===== src/rtl/iir1_ctrl.sv =====
// iir1_ctrl: first-order Q16.16 IIR sequencer over a shared adder/multiplier.
// IIR1_SAT_EN: saturate adder results on signed overflow.
module iir1_ctrl #(
  parameter logic [31:0] A1 = 32'h0000_8000,
  parameter logic [31:0] B0 = 32'h0002_0000,
  parameter logic [31:0] B1 = 32'h0003_0000,
  parameter logic [31:0] W0 = 32'h0000_0000
) (
  input  logic        clk,
  input  logic        rst_n,
  input  logic        clear,
  input  logic [31:0] x,
  input  logic        x_valid,
  output logic        x_ready,
  output logic [31:0] y,
  output logic        y_valid,
  input  logic        y_ready,
  output logic [31:0] mul_a,
  output logic [31:0] mul_b,
  input  logic [31:0] mul_p,
  output logic [31:0] add_a,
  output logic [31:0] add_b,
  input  logic [31:0] add_sum,
  output logic [31:0] w_q,
  output logic        busy,
  output logic        ovf_sticky
);

  typedef enum logic [2:0] {
    IDLE, MA1, SUB, MB0, MB1, ADD, OUT
  } state_t;

  state_t      state;
  logic [31:0] x_reg;
  logic [31:0] p_reg;
  logic [31:0] t_reg;
  logic [31:0] wn_reg;
  logic [31:0] w;
  logic [31:0] y_reg;
  logic        ovf;
  logic [31:0] add_res;

  assign x_ready = (state == IDLE) && !clear;
  assign y_valid = (state == OUT);
  assign busy    = (state != IDLE);
  assign y       = y_reg;
  assign w_q     = w;

  // Operand routing: one arithmetic operation per sequencing state
  always_comb begin
    mul_a = '0;
    mul_b = '0;
    add_a = '0;
    add_b = '0;
    unique case (state)
      MA1: begin
        mul_a = A1;
        mul_b = w;
      end
      SUB: begin
        add_a = x_reg;
        add_b = ~p_reg + 32'd1;
      end
      MB0: begin
        mul_a = B0;
        mul_b = wn_reg;
      end
      MB1: begin
        mul_a = B1;
        mul_b = w;
      end
      ADD: begin
        add_a = p_reg;
        add_b = t_reg;
      end
      default: ;
    endcase
  end

  // Signed overflow detection and optional saturation of the adder result
  always_comb begin
    ovf = ((state == SUB) || (state == ADD)) &&
          (add_a[31] == add_b[31]) &&
          (add_sum[31] != add_a[31]);
`ifdef IIR1_SAT_EN
    if (ovf)
      add_res = add_a[31] ? 32'h8000_0000 : 32'h7FFF_FFFF;
    else
      add_res = add_sum;
`else
    add_res = add_sum;
`endif
  end

  // Sequencer FSM with filter state, pipeline registers and sticky overflow
  always_ff @(posedge clk or negedge rst_n) begin
    if (!rst_n) begin
      state      <= IDLE;
      x_reg      <= '0;
      p_reg      <= '0;
      t_reg      <= '0;
      wn_reg     <= '0;
      w          <= W0;
      y_reg      <= '0;
      ovf_sticky <= 1'b0;
    end else if (clear) begin
      state      <= IDLE;
      w          <= W0;
      ovf_sticky <= 1'b0;
    end else begin
      ovf_sticky <= ovf_sticky | ovf;
      unique case (state)
        IDLE: begin
          if (x_valid) begin
            x_reg <= x;
            state <= MA1;
          end
        end
        MA1: begin
          p_reg <= mul_p;
          state <= SUB;
        end
        SUB: begin
          wn_reg <= add_res;
          state  <= MB0;
        end
        MB0: begin
          p_reg <= mul_p;
          state <= MB1;
        end
        MB1: begin
          t_reg <= mul_p;
          state <= ADD;
        end
        ADD: begin
          y_reg <= add_res;
          w     <= wn_reg;
          state <= OUT;
        end
        OUT: begin
          if (y_ready)
            state <= IDLE;
        end
        default: state <= IDLE;
      endcase
    end
  end

endmodule


===== config.mk =====
export PLATFORM = asap7
export DESIGN_NAME = iir1_ctrl
export DESIGN_NICKNAME = d
export VERILOG_FILES = /design/src/rtl/iir1_ctrl.sv
export SDC_FILE = /design/constraint.sdc
export NUM_CORES = 1
export LEC_CHECK = 0
export BUFFER_PORTS_ARGS = -buffer_cell BUFx2_ASAP7_75t_R
export CORE_MARGIN = 1.5
export CORE_UTILIZATION = 59
export CORNER = TC
export DETAILED_ROUTE_END_ITERATION = 8
export PLACE_DENSITY = 0.91
export SLEW_MARGIN = 20
export SYNTH_ARGS = -nofsm -noshare
export SYNTH_HDL_FRONTEND = slang
export SYNTH_SLANG_ARGS = --single-unit

===== constraint.sdc =====
# times in ps, capacitances in fF
create_clock -name clk -period 1090 [get_ports clk]
set_input_delay 218 -clock clk [delete_from_list [all_inputs] [get_ports clk]]
set_output_delay 218 -clock clk [all_outputs]
set_load 0.5 [all_outputs]

Word level (Yosys, flattened, before mapping). Index checks and enable logic that the tools add are counted.

Reductions and logical operators: 16. Eq/ne operators: 10. Bitwise logic cells: 3. Mux-type cells: 11. $add $sub $neg: 1.

Operator list (number): 32-bit one-hot mux with 2 select lines (3); 32-bit two-way mux (2); 18-bit one-hot mux with 3 select lines (1); 32-bit by 1-bit adder with 32-bit output (second input constant) (1); 32-bit inverter (1); 3-bit one-hot mux with 7 select lines (1); 2-bit AND reduction (5); 3-bit equality test (second input constant) (3); 3-bit two-way mux (3); 3-bit by 2-bit equality test with 1-bit output (second input constant) (2); 2-bit OR reduction (2); 3-bit by 1-bit equality test with 1-bit output (second input constant) (1); 1-bit logical AND (3); 3-bit logical NOT (1); 3-bit by 2-bit inequality test with 1-bit output (second input constant) (1); 3-bit inequality test (second input constant) (1); 3-bit AND reduction (1); 3-bit nonzero test (1); 2-bit nonzero test (1); 1-bit equality test (1); 1-bit logical NOT (1); 1-bit logical OR (1); 1-bit two-way mux (1); 1-bit inequality test (1); other kinds (2) (2).

Bits of input ports: 101. Output and inout port bits: 196. Word-level logic and storage cells: 49. Bits in registers: 196.

Longest topological paths before layout. Gate-level depths: netlist of run 1.

Word-level depth: 8. Mapped depth: 8. Mapped depth without buffers: 6.

Worst setup path before layout of run 1. Ideal clock, no wire load.

Path type: reg2out. Start: reg p_reg[1]. End: out add_b[29]. Buffers on the path: 1. Slack: 541.4 ps. Data required time: 872.0 ps. Stages on the path, launching flop included: 8. Data arrival time: 330.6 ps. Cells stage by stage: DFFASRHQNx1 > AND4x2 > AND5x2 > AND5x2 > BUFx6f > AND4x2 > XNOR2x2 > OAI22x1.

Word-level cells in the longest chain between the ends: 3.

RTL lines: from (decl) (line 35) `logic [31:0] p_reg;`; from (signal assigned) (line 120) `p_reg <= mul_p;`; from (signal assigned) (line 128) `p_reg <= mul_p;`; 32-bit inverter (line 62) `add_b = ~p_reg + 32'd1;`; 32-bit by 1-bit adder with 32-bit output (line 62); 32-bit one-hot mux with 2 select lines (line 55) `unique case (state)`; to (decl) (line 22) `output logic [31:0] add_b,`.

No other way between the ends.

Worst setup path in the final report of run 1.
Start: reg state[1]. End: out add_a[31].

Word-level cells in the longest chain between the ends: 2. Elaborated cells between the ends (all ways): 3.

RTL lines: from (decl) (line 33) `state_t state;`; from (signal assigned) (line 98) `state <= IDLE;`; from (signal assigned) (line 107) `state <= IDLE;`; from (signal assigned) (line 116) `state <= MA1;`; 3-bit equality test / 3-bit by 2-bit equality test with 1-bit output (equally long branches) (line 55); 32-bit one-hot mux with 2 select lines (*) (line 55); to (decl) (line 21) `output logic [31:0] add_a,`.

Mark *: on every way between the ends. The rest lies on a longest branch, timed or not.

==> metrics list, run 1 <==
- Placeable core region: 240 um2
- Input and output buffers added on the ports amount to ~270.
- The first TritonRoute pass finished after 5 iterations.
- Final RePlAce weighted congestion: between 0.5 and 0.6
- Cells after DPL: ~1400
* Crit path arrival time: around 560 ps
- The number of max-slew violations in the final report came to 0.
- In this run the static leakage power is between 100 and 150 nW.
- Cell taking the most area after synthesis: DFFASRHQNx1_ASAP7_75t_R
* CP Cell Sequence: INVx1 > OR3x1 > BUFx3 > OA22x2 > INVx1 > BUFx2
- Power spread over the standard cell area amounts to roughly 3600 nW/um2.
- Static timing analysis puts the maximum clock frequency at roughly 1300 MHz.
- DIE HEIGHT: ~19 um
- The synthesized netlist occupies a cell area of between 100 and 150 um2.
- Count of endpoints failing hold in the final timing report: 0
- The smallest clock period supported by the final layout is computed as 780 ps.
* I/O pin count: 297
- Net count reported at finish: 1453
- Synthesis produced a netlist whose cell count is roughly 940.
* Slowest stage cell, crit path: BUFx3_ASAP7_75t_R
- The worst setup path is of the reg -> out kind.
* Share of the cycle needed by the critical path after routing: about 72%
* Total wire length: around 3.5 mm
* Setup repair after global routing missed its margin: false
- The critical path starts at state[1].
- Cell repeated most along the worst path: INVx1_ASAP7_75t_R
- Yosys warns: 1
- Dividing the detail-routed via count by the number of cells gives approximately 7.2.
- Wire length per cell: around 2.3 um
- Post-CTS setup buffer count: 0
- Hold Startpoint: wn_reg[22]
- For this run, the total global-route usage over all layers was measured as 11.7%.
- Clock buffers created by TritonCTS: 17
* Post-CTS resize count: 0
- In this run, synthesis produced a sequential element count of 196.
* Outcome: completed
- In this run the core area contains 57 standard-cell rows.
- Critical Path RT: roughly 870 ps
- Relative max-transition margin: between 10% and 20%
- The tightest min-delay check is of the reg -> reg type.
- The via count of the first global-routing pass is between 9000 and 10000.
* Max IR drop VDD: 1.61 mV
* Maximum level of the CTS H-tree: 4
- In this run the critical register-to-register path is launched from state[1].
- Top-area cell type share of the netlist area: 51.3%
- For the final routed database, the setup TNS stands at 0 ps.
* Total die area: 348 um2
- Once detail routing completed, the nets flagged for antenna violations numbered 0.
* Skew-Pair Late Insertion Delay: a little under 90 ps
- In this run the mean area of a mapped cell was roughly 0.15 um2.
- The tree is rooted in a BUFx4_ASAP7_75t_R.
* Number of DRC violations after detailed-routing iteration 0: 366
- Sequential fraction of the synthesis area: ~51%
- Post-detail-place hpwl: 2.55 mm
- Clock sinks: a little under 200
- In the post-synthesis netlist, the biggest area contributors are DFFASRHQNx1_ASAP7_75t_R 51%, OAI22x1_ASAP7_75t_R 12%, AO21x1_ASAP7_75t_R 9.9%, NOR2x1_ASAP7_75t_R 7.9%, BUFx2_ASAP7_75t_R 5.2%.
- Endpoints failing setup: 0
- Horizontal die dimension: between 15 and 20 um
* Worst Skew: roughly 7.4 ps
* Proportion of layout cells with a drive suffix above 1: 27.3%
- Of all nets on the critical path, the largest fanout is 47.
* Reg clk slew, reported paths: about 20 ps
- The cell family contributing the most delay on the critical path is buffers and inverters.
* Sum of buffers and inverters on the critical path: 4
- Peak per-stage delay on the critical path: about 100 ps
- CTS tree: done
* Area growth syn-to-layout: 22.2%
- Entering global routing, the biggest net connects roughly 120 pins.
- Summed over all layers, the global routing overflow is 0.
* Wire length of the first global-routing pass: 5.26 mm
- Category of the worst setup path launch point: flop
- Once layout is complete, the cells apart from fillers number roughly 1500.
* Synth unique cells: 29
- For this design, the CTS-stage hold fixing added 0 buffers.
- Ant. Diodes: 0
- Initial core utilization: about three fifths
- Max-cap violations in this run came to 0.
- STA classifies the critical path endpoint as an output port.
- Utilization of the core after routing: 73.7%
- Count of unresolved DRC violations after routing: 0
- The detailed router placed ~11000 vias in this run.
- For the pin with the worst max-slew slack, the measured transition is 262 ps.
* Maximum number of buffers from clock root to sink: 2
-- cells in the final DEF (no fill, tap or decap), types with 12 or more instances in the layout --
cell	netlist	final
AND2x2_ASAP7_75t_R	14	14
AND3x1_ASAP7_75t_R	46	46
AO21x1_ASAP7_75t_R	164	164
BUFx10_ASAP7_75t_R	0	17
BUFx2_ASAP7_75t_R	103	266
BUFx3_ASAP7_75t_R	2	12
DFFASRHQNx1_ASAP7_75t_R	196	196
INVx1_ASAP7_75t_R	80	80
NOR2x1_ASAP7_75t_R	131	131
OAI22x1_ASAP7_75t_R	124	124
TIEHIx1_ASAP7_75t_R	1	196
TIELOx1_ASAP7_75t_R	1	29
XNOR2x2_ASAP7_75t_R	25	25
-- power breakdown --
group / total [mW] / switching (mW) / leakage (nW) / internal, mW
sequential: 0.313 / 0.0691 / 31.9 / 0.244
combinational: 0.164 / 0.0719 / 81.2 / 0.0919
clock: 0.167 / 0.0858 / 7.54 / 0.0815
-- cell usage after synthesis --
cell	n
AND2x2_ASAP7_75t_R	14
AND3x1_ASAP7_75t_R	46
AND4x1_ASAP7_75t_R	5
AND4x2_ASAP7_75t_R	4
AND5x1_ASAP7_75t_R	4
AND5x2_ASAP7_75t_R	3
AO21x1_ASAP7_75t_R	164
AO221x1_ASAP7_75t_R	1
AO22x1_ASAP7_75t_R	1
AO32x1_ASAP7_75t_R	2
BUFx2_ASAP7_75t_R	103
BUFx3_ASAP7_75t_R	2
BUFx6f_ASAP7_75t_R	2
DFFASRHQNx1_ASAP7_75t_R	196
INVx1_ASAP7_75t_R	80
NAND2x1_ASAP7_75t_R	7
NAND3x1_ASAP7_75t_R	1
NOR2x1_ASAP7_75t_R	131
OA211x2_ASAP7_75t_R	2
OA21x2_ASAP7_75t_R	8
OA22x2_ASAP7_75t_R	1
OAI22x1_ASAP7_75t_R	124
OR3x1_ASAP7_75t_R	4
OR4x1_ASAP7_75t_R	1
TIEHIx1_ASAP7_75t_R	1
TIELOx1_ASAP7_75t_R	1
XNOR2x1_ASAP7_75t_R	1
XNOR2x2_ASAP7_75t_R	25
XOR2x2_ASAP7_75t_R	2
-- metrics by stage --
stage | setup slack (ps) | instance area, um2 | hold slack (ps) | power (mW)
finish | 310 | 177 | 60.6 | 0.644
global route | 296 | 177 | 61.8 | 0.662
CTS | 334 | 176 | 60.4 | 0.643
detailed placement | 429 | 171 | 64.5 | 0.478
global placement | 433 | 171 | 64.1 | 0.474
floorplan | 541 | 155 | 62.3 | 0.438
-- metal layers --
layer | track usage [%] | vias up | wire (um)
M1 | - | 3765 | -
M2 | 26.9 | 5783 | 1110
M3 | 22.6 | 945 | 1650
M4 | 4.64 | 185 | 517
M5 | 3.96 | 0 | 195
M6 | 0 | 0 | 0
M7 | 0 | - | 0
-- path summary, 6_finish.rpt --
path | to | slack, ps | cells after the start
min in group asynchronous | w_q[6] | 142 | 1
max in group asynchronous | x_reg[31] | 734 | 3
worst max-delay path | add_a[31] | 310 | 6
worst min-delay path | w_q[22] | 61 | 1
worst max register to register | ovf_sticky | 557 | 7
worst min register to register | w_q[22] | 61 | 1
-- area by class of cell --
type	instances	area, um2
inverters	80	3.50
tie cells	225	9.84
clock buffers	20	3.92
clock inverters	12	1.98
flip-flops and latches	196	74.3
repair buffers	281	21.1
multi-input cells	551	58.9
well taps	114	3.32
fillers	1167	63.3
-- cells by family after synthesis --
family / share of synthesized area (%)
AOI/OAI and AO/OA: 23.6
and+or+nand+nor: 14.0
DFF: 51.3
other: 0.0604
xor gates and xnor gates: 3.11
buffers and inverters: 7.93
Note: power is estimated with default switching activity, not from simulation.
==> run 2: changes to the inputs <==
Settings changed: CORE_UTILIZATION 59 to 49, PLACE_DENSITY 0.91 to 0.81.
Clock period 1090 ps to 682 ps, I/O delays scaled along.
==> run 2 against run 1 <==
Net effect: cell count is 1.0% higher; design area is 0.89% higher; via count is 0.65% lower; sequential power rose by 59%; non-clock buffer count up 3; global-route usage is 1.5 points lower; clock power up 61%; first-iteration DRC count decreased by 0.55%; utilization shrank 13 points; clock-buffer cell count up 2; critical endpoint is now add_b[23]; routed wire length rose by 1.9%; clock skew shrank 0.49 ps.
==> metrics list, run 2 (synthesized netlist as in run 1, its figures left out) <==
* Internal portion of total power: ~0.67 mW
- TritonCTS built the clock tree.
- After layout, the worst path uses 91.3% of the clock period.
- Part of the total power dissipated in the clock network: 26.2%
* Net count reported at finish: roughly 1500
* Wire length of the first global-routing pass: 5.35 mm
* Number of search-and-repair iterations in the first detailed-routing pass: 4
- Count of unresolved DRC violations after routing: 0
* Clock buffers created by TritonCTS: 17
* Final min period: around 620 ps
* Reported leakage power: ~120 nW
- After global routing the overflow that remains totals 0.
* Antenna viol nets, final: 0
* Maximum number of buffers from clock root to sink: 2
* R2r setup slk: between 200 and 250 ps
* Crit path arrival time: about 490 ps
* Switching portion of total power: between 30% and 40%
- Maximum level of the CTS H-tree: 4
- Post-detail-place hpwl: 2.60 mm
* Cell area reported after detailed placement: around 170 um2
* Category of the worst setup path launch point: flop
- Count of buffers from port buffering: between 200 and 300
- Setup repair after global routing missed its margin: false
- The routed layout has 10600 vias.
* Power density over cell area: 5760 nW/um2
- In this run the power spent charging and discharging nets is 0.355 mW.
- Maximum number of pins on one net before global-route repair: between 100 and 150
- Overall power after layout: between 1 and 1.5 mW
* Skew-Pair Late Insertion Delay: 87 ps
- Crit path to: add_b[23]
* Reg clk slew, reported paths: just under 20 ps
* Aggregate negative setup slack: 0 ps
* Final Cell Area: approximately 180 um2
- # fillers: 1532
- The number of hold buffers added after CTS was 0.
* Placeable core region: between 200 and 300 um2
- Class of the tightest hold or removal check: in -> async
- During I/O placement, the number of pins put on the boundary was 297.
- Max Slew Vio Count: 0
- Worst setup startpoint: p_reg[0]
- Worst reg2reg endpoint: y[30]
- Dividing the detail-routed wire length by the instance count gives about 2.4 um.
- Routability-driven placement finished with a final weighted congestion of between 0.5 and 0.6.
* Total Routing Usage GR: 10.2%
* Area growth syn-to-layout: 23.3%
- Critical Path RT: approximately 550 ps
- Clock sinks: between 150 and 200
- Cells with a size suffix above 1 make up 27.4% of the layout.
- The floorplan step defined a die boundary enclosing 408 um2.
- Relative max-transition margin: 30.7%
- The library cells used most frequently in the layout, excluding fill and tap cells, are 267 x BUFx2_ASAP7_75t_R, 196 x DFFASRHQNx1_ASAP7_75t_R, 196 x TIEHIx1_ASAP7_75t_R.
* Endpoints failing setup: 0
* Total wire length: roughly 3.5 mm
* Number of global-route vias before repair: 9414
* Critical setup path kind: reg -> out
- Measured along the y axis, the die boundary spans 20.2 um.
* Rows: between 60 and 70
* Max IR drop VDD: ~2.1 mV
- In this run the worst path has a maximum fanout of 11.
- Leaving out fill and tap cells, the most frequent cell in the layout is BUFx2_ASAP7_75t_R.
- Worst setup EP type: output port
- The tool flagged a number of max-cap violations equal to 0.
- Initial core utilization: 49.6%
- Worst Skew: a little under 7 ps
- Post-CTS setup buffer count: 0
* Outcome: completed
* Number of cell instances on the worst register-to-register path: 6
- Post-CTS resize count: 0
* Worst flop-to-flop path startpoint: state[0]
* Ant. Diodes: 0
- Count of endpoints failing hold in the final timing report: 0
- Pre-CTS setup slack: 156 ps
- Combinational logic is responsible for 25.5% of the overall power.
- Once routing completed, OpenROAD measured the worst setup slack at between 50 and 60 ps.
- Via density per instance: 7.10
- Number of DRC violations after detailed-routing iteration 0: roughly 360
- For this run, the top clock speed supported by timing is between 1500 and 2000 MHz.
* Root Buffer Master: BUFx4_ASAP7_75t_R
- Actual transition at the worst max-transition pin: around 220 ps
- Per report_power, the sequential group accounts for 48.3% of the total.
* Horizontal die dimension: about 20 um
==> run 2: cell types whose count changed in the layout (fill, tap and decap cells not counted), sizes merged <==
cell | previous run | this run
BUF | 301 | 306
INV | 89 | 88
CKINVDC | 3 | 2
==> run 2: how the worst min path moves through the flow <==
stage,startpoint,to,slack (ps),depth (start not counted)
2_1_floorplan,w_q[0],w_q[0],62,1
3_3_place_gp,w_q[17],w_q[17],64,1
3_5_place_dp,w_q[16],w_q[16],65,1
4_1_cts,clear,state[2],57,2
5_1_grt,rst_n,w_q[30],32,1
6_report,rst_n,w_q[30],39,1
==> run 2: critical path, stage by stage (launching register included) <==
cell,delay (ps)
DFFASRHQNx1_ASAP7_75t_R,88
AND4x2_ASAP7_75t_R,56
AND5x2_ASAP7_75t_R,59
AND5x2_ASAP7_75t_R,65
AND5x1_ASAP7_75t_R,49
XNOR2x2_ASAP7_75t_R,37
OAI22x1_ASAP7_75t_R,14
BUFx2_ASAP7_75t_R,26
==> run 2: cell type report <==
cell class / count / area, um2 / area share (%)
clock buffer: 22 / 4.23 / 2.37
clock inverter: 10 / 1.47 / 0.825
inverter: 80 / 3.50 / 1.96
multi-input combinational: 551 / 58.9 / 33.0
sequential: 196 / 74.3 / 41.6
tap: 126 / 3.67 / 2.06
tie: 225 / 9.84 / 5.51
timing repair buffer: 284 / 22.6 / 12.6
==> run 2: layer usage <==
layer  vias up  global-route usage [%]  routed length (um)
M1        3770                       -                   -
M2        5786                    23.8                1240
M3         864                    19.4                1640
M4         187                    3.88                 479
M5           2                    3.45                 182
M6           0                       0                   0
M7           -                       0                   0
==> run 2: stage by stage <==
step | hold WS (ps) | instances | util, %
final | 38.7 | 1494 | 61.1
after global routing | 32.3 | 1494 | 61.1
after CTS | 57.4 | 1491 | 60.7
after detailed placement | 64.9 | 1459 | 58.7
after global placement | 64.2 | 1459 | 58.7
after floorplan | 62.3 | 1159 | -
==> run 2: power by group through the flow <==
stage / Sequential (mW) / Combinational, mW / Clock [mW]
after floorplan: 0.478 / 0.223 / 0
after global placement: 0.502 / 0.256 / 0
after detailed placement: 0.503 / 0.259 / 0
after CTS: 0.496 / 0.261 / 0.272
after global routing: 0.503 / 0.276 / 0.282
final: 0.497 / 0.262 / 0.269
==> run 3: changes to the inputs <==
Settings changed: RECOVER_POWER set to 25.
==> run 3 against run 2 <==
Net effect: the flow now finishes with violations (slew limit); first-iteration DRC count is 7.4% lower; fmax barely moved; non-clock buffer count unchanged; routed wire length is essentially flat; sequential share of layout area up 0.21 points; setup slack hardly changed; largest cell class unchanged.
==> metrics list, run 3 (synthesized netlist as in run 1, its figures left out) <==
- Count of buffers from port buffering: between 200 and 300
- Slowest stage cell, crit path: DFFASRHQNx1_ASAP7_75t_R
* Maximum fanout along the worst path: 11
* Top delay family on crit path: simple AND/OR/NAND/NOR gates
* Max Slew Vio Count: 93
- Skew-Pair Late Insertion Delay: a little under 90 ps
- Clock sinks: just under 200
* Reported leakage power: approximately 120 nW
- The final reports fail on slew limit.
- Total die area: roughly 410 um2
- After detailed routing, the average wire length per cell comes to between 2 and 2.5 um.
* Number of global-route vias before repair: 9414
- Actual transition at the worst max-transition pin: between 400 and 500 ps
* MaxCap Viol Count: 0
- The worst register-to-register path begins at state[0].
* Critical Path RT: between 500 and 600 ps
* Maximum number of buffers from clock root to sink: 2
* Rows: 63
* Proportion of layout cells with a drive suffix above 1: 27.4%
- Once detailed placement completed, the half-perimeter wirelength came to 2.60 mm.
- The placed instances occupy a cell area of ~170 um2.
- Number of cell instances on the worst register-to-register path: 6
- Sum of buffers and inverters on the critical path: 1
- For this run, the post-layout net count is 1456.
* Outcome: complete, but fails checks
- For this run, the detailed router's first-pass iteration total came to 4.
- Static timing analysis puts the maximum clock frequency at ~1600 MHz.
* Final RePlAce weighted congestion: between 0.5 and 0.6
- Share of the cycle needed by the critical path after routing: between 90% and 100%
- The number of antenna diodes in the final layout is 0.
- Number of DRC violations after detailed-routing iteration 0: roughly 340
- Maximum number of pins on one net before global-route repair: about 110
- Worst setup startpoint: p_reg[0]
- Relative max-transition margin: -39.2%
- Post-CTS setup buffer count: 0
- Logic depth of the worst path, buffers included: 7
* Maximum level of the CTS H-tree: 4
- After detailed routing, the number of vias per cell comes to about 7.1.
- Root Buffer Master: BUFx4_ASAP7_75t_R
* Worst reg2reg endpoint: y[30]
- R2r setup slk: about 210 ps
- Horizontal die dimension: between 20 and 25 um
* Aggregate negative setup slack: 0 ps
* CP Cell Sequence: AND4x2 > AND5x2 > AND5x2 > AND5x1 > XNOR2x2 > OAI22x1 > BUFx2
- Placeable core region: 292 um2
- The number of failing hold endpoints at the final stage was 0.
- Via count of the routed design: ~11000
- In this design, the stage delay of the slowest critical-path cell is 88 ps.
- Final min period: approximately 620 ps
* DIE HEIGHT: 20.2 um
- Setup repair after global routing missed its margin: false
- During I/O placement, the number of pins put on the boundary was approximately 300.
- Post-CTS resize count: 0
- The detail route stage leaves a number of antenna-violating nets equal to 0.
* Total wire length: approximately 3.5 mm
- Wire length of the first global-routing pass: ~5.3 mm
* Crit path arrival time: slightly below 500 ps
- Clock buffers created by TritonCTS: 17
- The setup path with the least slack is of type reg -> out.
- STA classifies the critical path endpoint as an output port.
* Cell repeated most along the worst path: AND5x2_ASAP7_75t_R
* Category of the worst setup path launch point: flop
- The tightest min-delay check is of the in -> async type.
- VDD sags by at most 2.13 mV.
* Count of hold-fix buffers inserted at cts: 0
* Final Cell Area: ~180 um2
* Most common cell after layout, fill and taps aside: BUFx2_ASAP7_75t_R
* CTS tree: done
- Leaving out fill and tap cells, the most frequent cells in the layout are 270 x BUFx2_ASAP7_75t_R, 196 x DFFASRHQNx1_ASAP7_75t_R, 196 x TIEHIx1_ASAP7_75t_R.
* Count of unresolved DRC violations after routing: 0
* Initial core utilization: ~50%
- Crit path to: add_b[23]
- Endpoints failing setup: 0
- Worst Skew: about 7 ps
- Power density over cell area: 5780 nW/um2
- After clock tree synthesis, the clock-pin slew on the worst setup and hold paths is ~20 ps.
- Total Routing Usage GR: between 10% and 20%
- Area growth syn-to-layout: 22.7%
- Summed over all layers, the global routing overflow is 0.
run 3: cell count changes in the layout (fill, tap and decap cells not counted):
| cell | before | now |
|---|---|---|
| BUFx2_ASAP7_75t_R | 267 | 270 |
| BUFx5_ASAP7_75t_R | 1 | 0 |
| BUFx24_ASAP7_75t_R | 3 | 1 |
| BUFx4_ASAP7_75t_R | 1 | 2 |
| BUFx10_ASAP7_75t_R | 20 | 19 |
run 3: final cells by class:
| class | count | area [um2] |
|---|---|---|
| Inverter | 80 | 3.50 |
| Tie cell | 225 | 9.84 |
| Fill cell | 1539 | 114 |
| Clock buffer | 22 | 4.23 |
| Timing Repair Buffer | 284 | 21.7 |
| Tap cell | 126 | 3.67 |
| Sequential cell | 196 | 74.3 |
| Multi-Input combinational cell | 551 | 58.9 |
| Clock inverter | 10 | 1.47 |
run 3: where the power goes:
part	total, mW	switching (mW)	internal (mW)
clock network	0.269	0.133	0.136
registers	0.497	0.107	0.390
logic	0.260	0.114	0.146
total	1.03	0.355	0.672
run 3: routing by layer:
layer	GRT usage (%)	wire length (um)	vias up
M7	0	0	-
M1	-	-	3770
M2	23.8	1240	5782
M4	3.88	482	190
M6	0	1	0
M5	3.45	183	2
M3	19.4	1630	875
run 3: worst min-delay path by stage:
stage	to	startpoint	depth (start not counted)	slack [ps]
5_1_grt	w_q[30]	rst_n	1	34
4_1_cts	state[2]	clear	2	57
6_report	w_q[30]	rst_n	1	41
3_3_place_gp	w_q[17]	w_q[17]	1	64
2_1_floorplan	w_q[0]	w_q[0]	1	62
3_5_place_dp	w_q[16]	w_q[16]	1	65
run 3: metrics by stage:
step	utilization [%]	total power, mW	hold slack [ps]	setup slack (ps)	cells
after CTS	60.7	1.03	57.4	59.6	1491
final	60.8	1.03	40.7	59.2	1494
after detailed placement	58.7	0.762	64.9	156	1459
after floorplan	-	0.701	62.3	215	1159
after global placement	58.7	0.757	64.2	160	1459
after global routing	60.8	1.06	34.3	45.5	1494
run 3: worst register-to-register path: stages (launching register included):
cell and delay [ps]:
DFFASRHQNx1_ASAP7_75t_R 91, INVx1_ASAP7_75t_R 40, AND3x1_ASAP7_75t_R 81, BUFx3_ASAP7_75t_R 58, NAND2x1_ASAP7_75t_R 60, BUFx6f_ASAP7_75t_R 55
OA21x2_ASAP7_75t_R 66
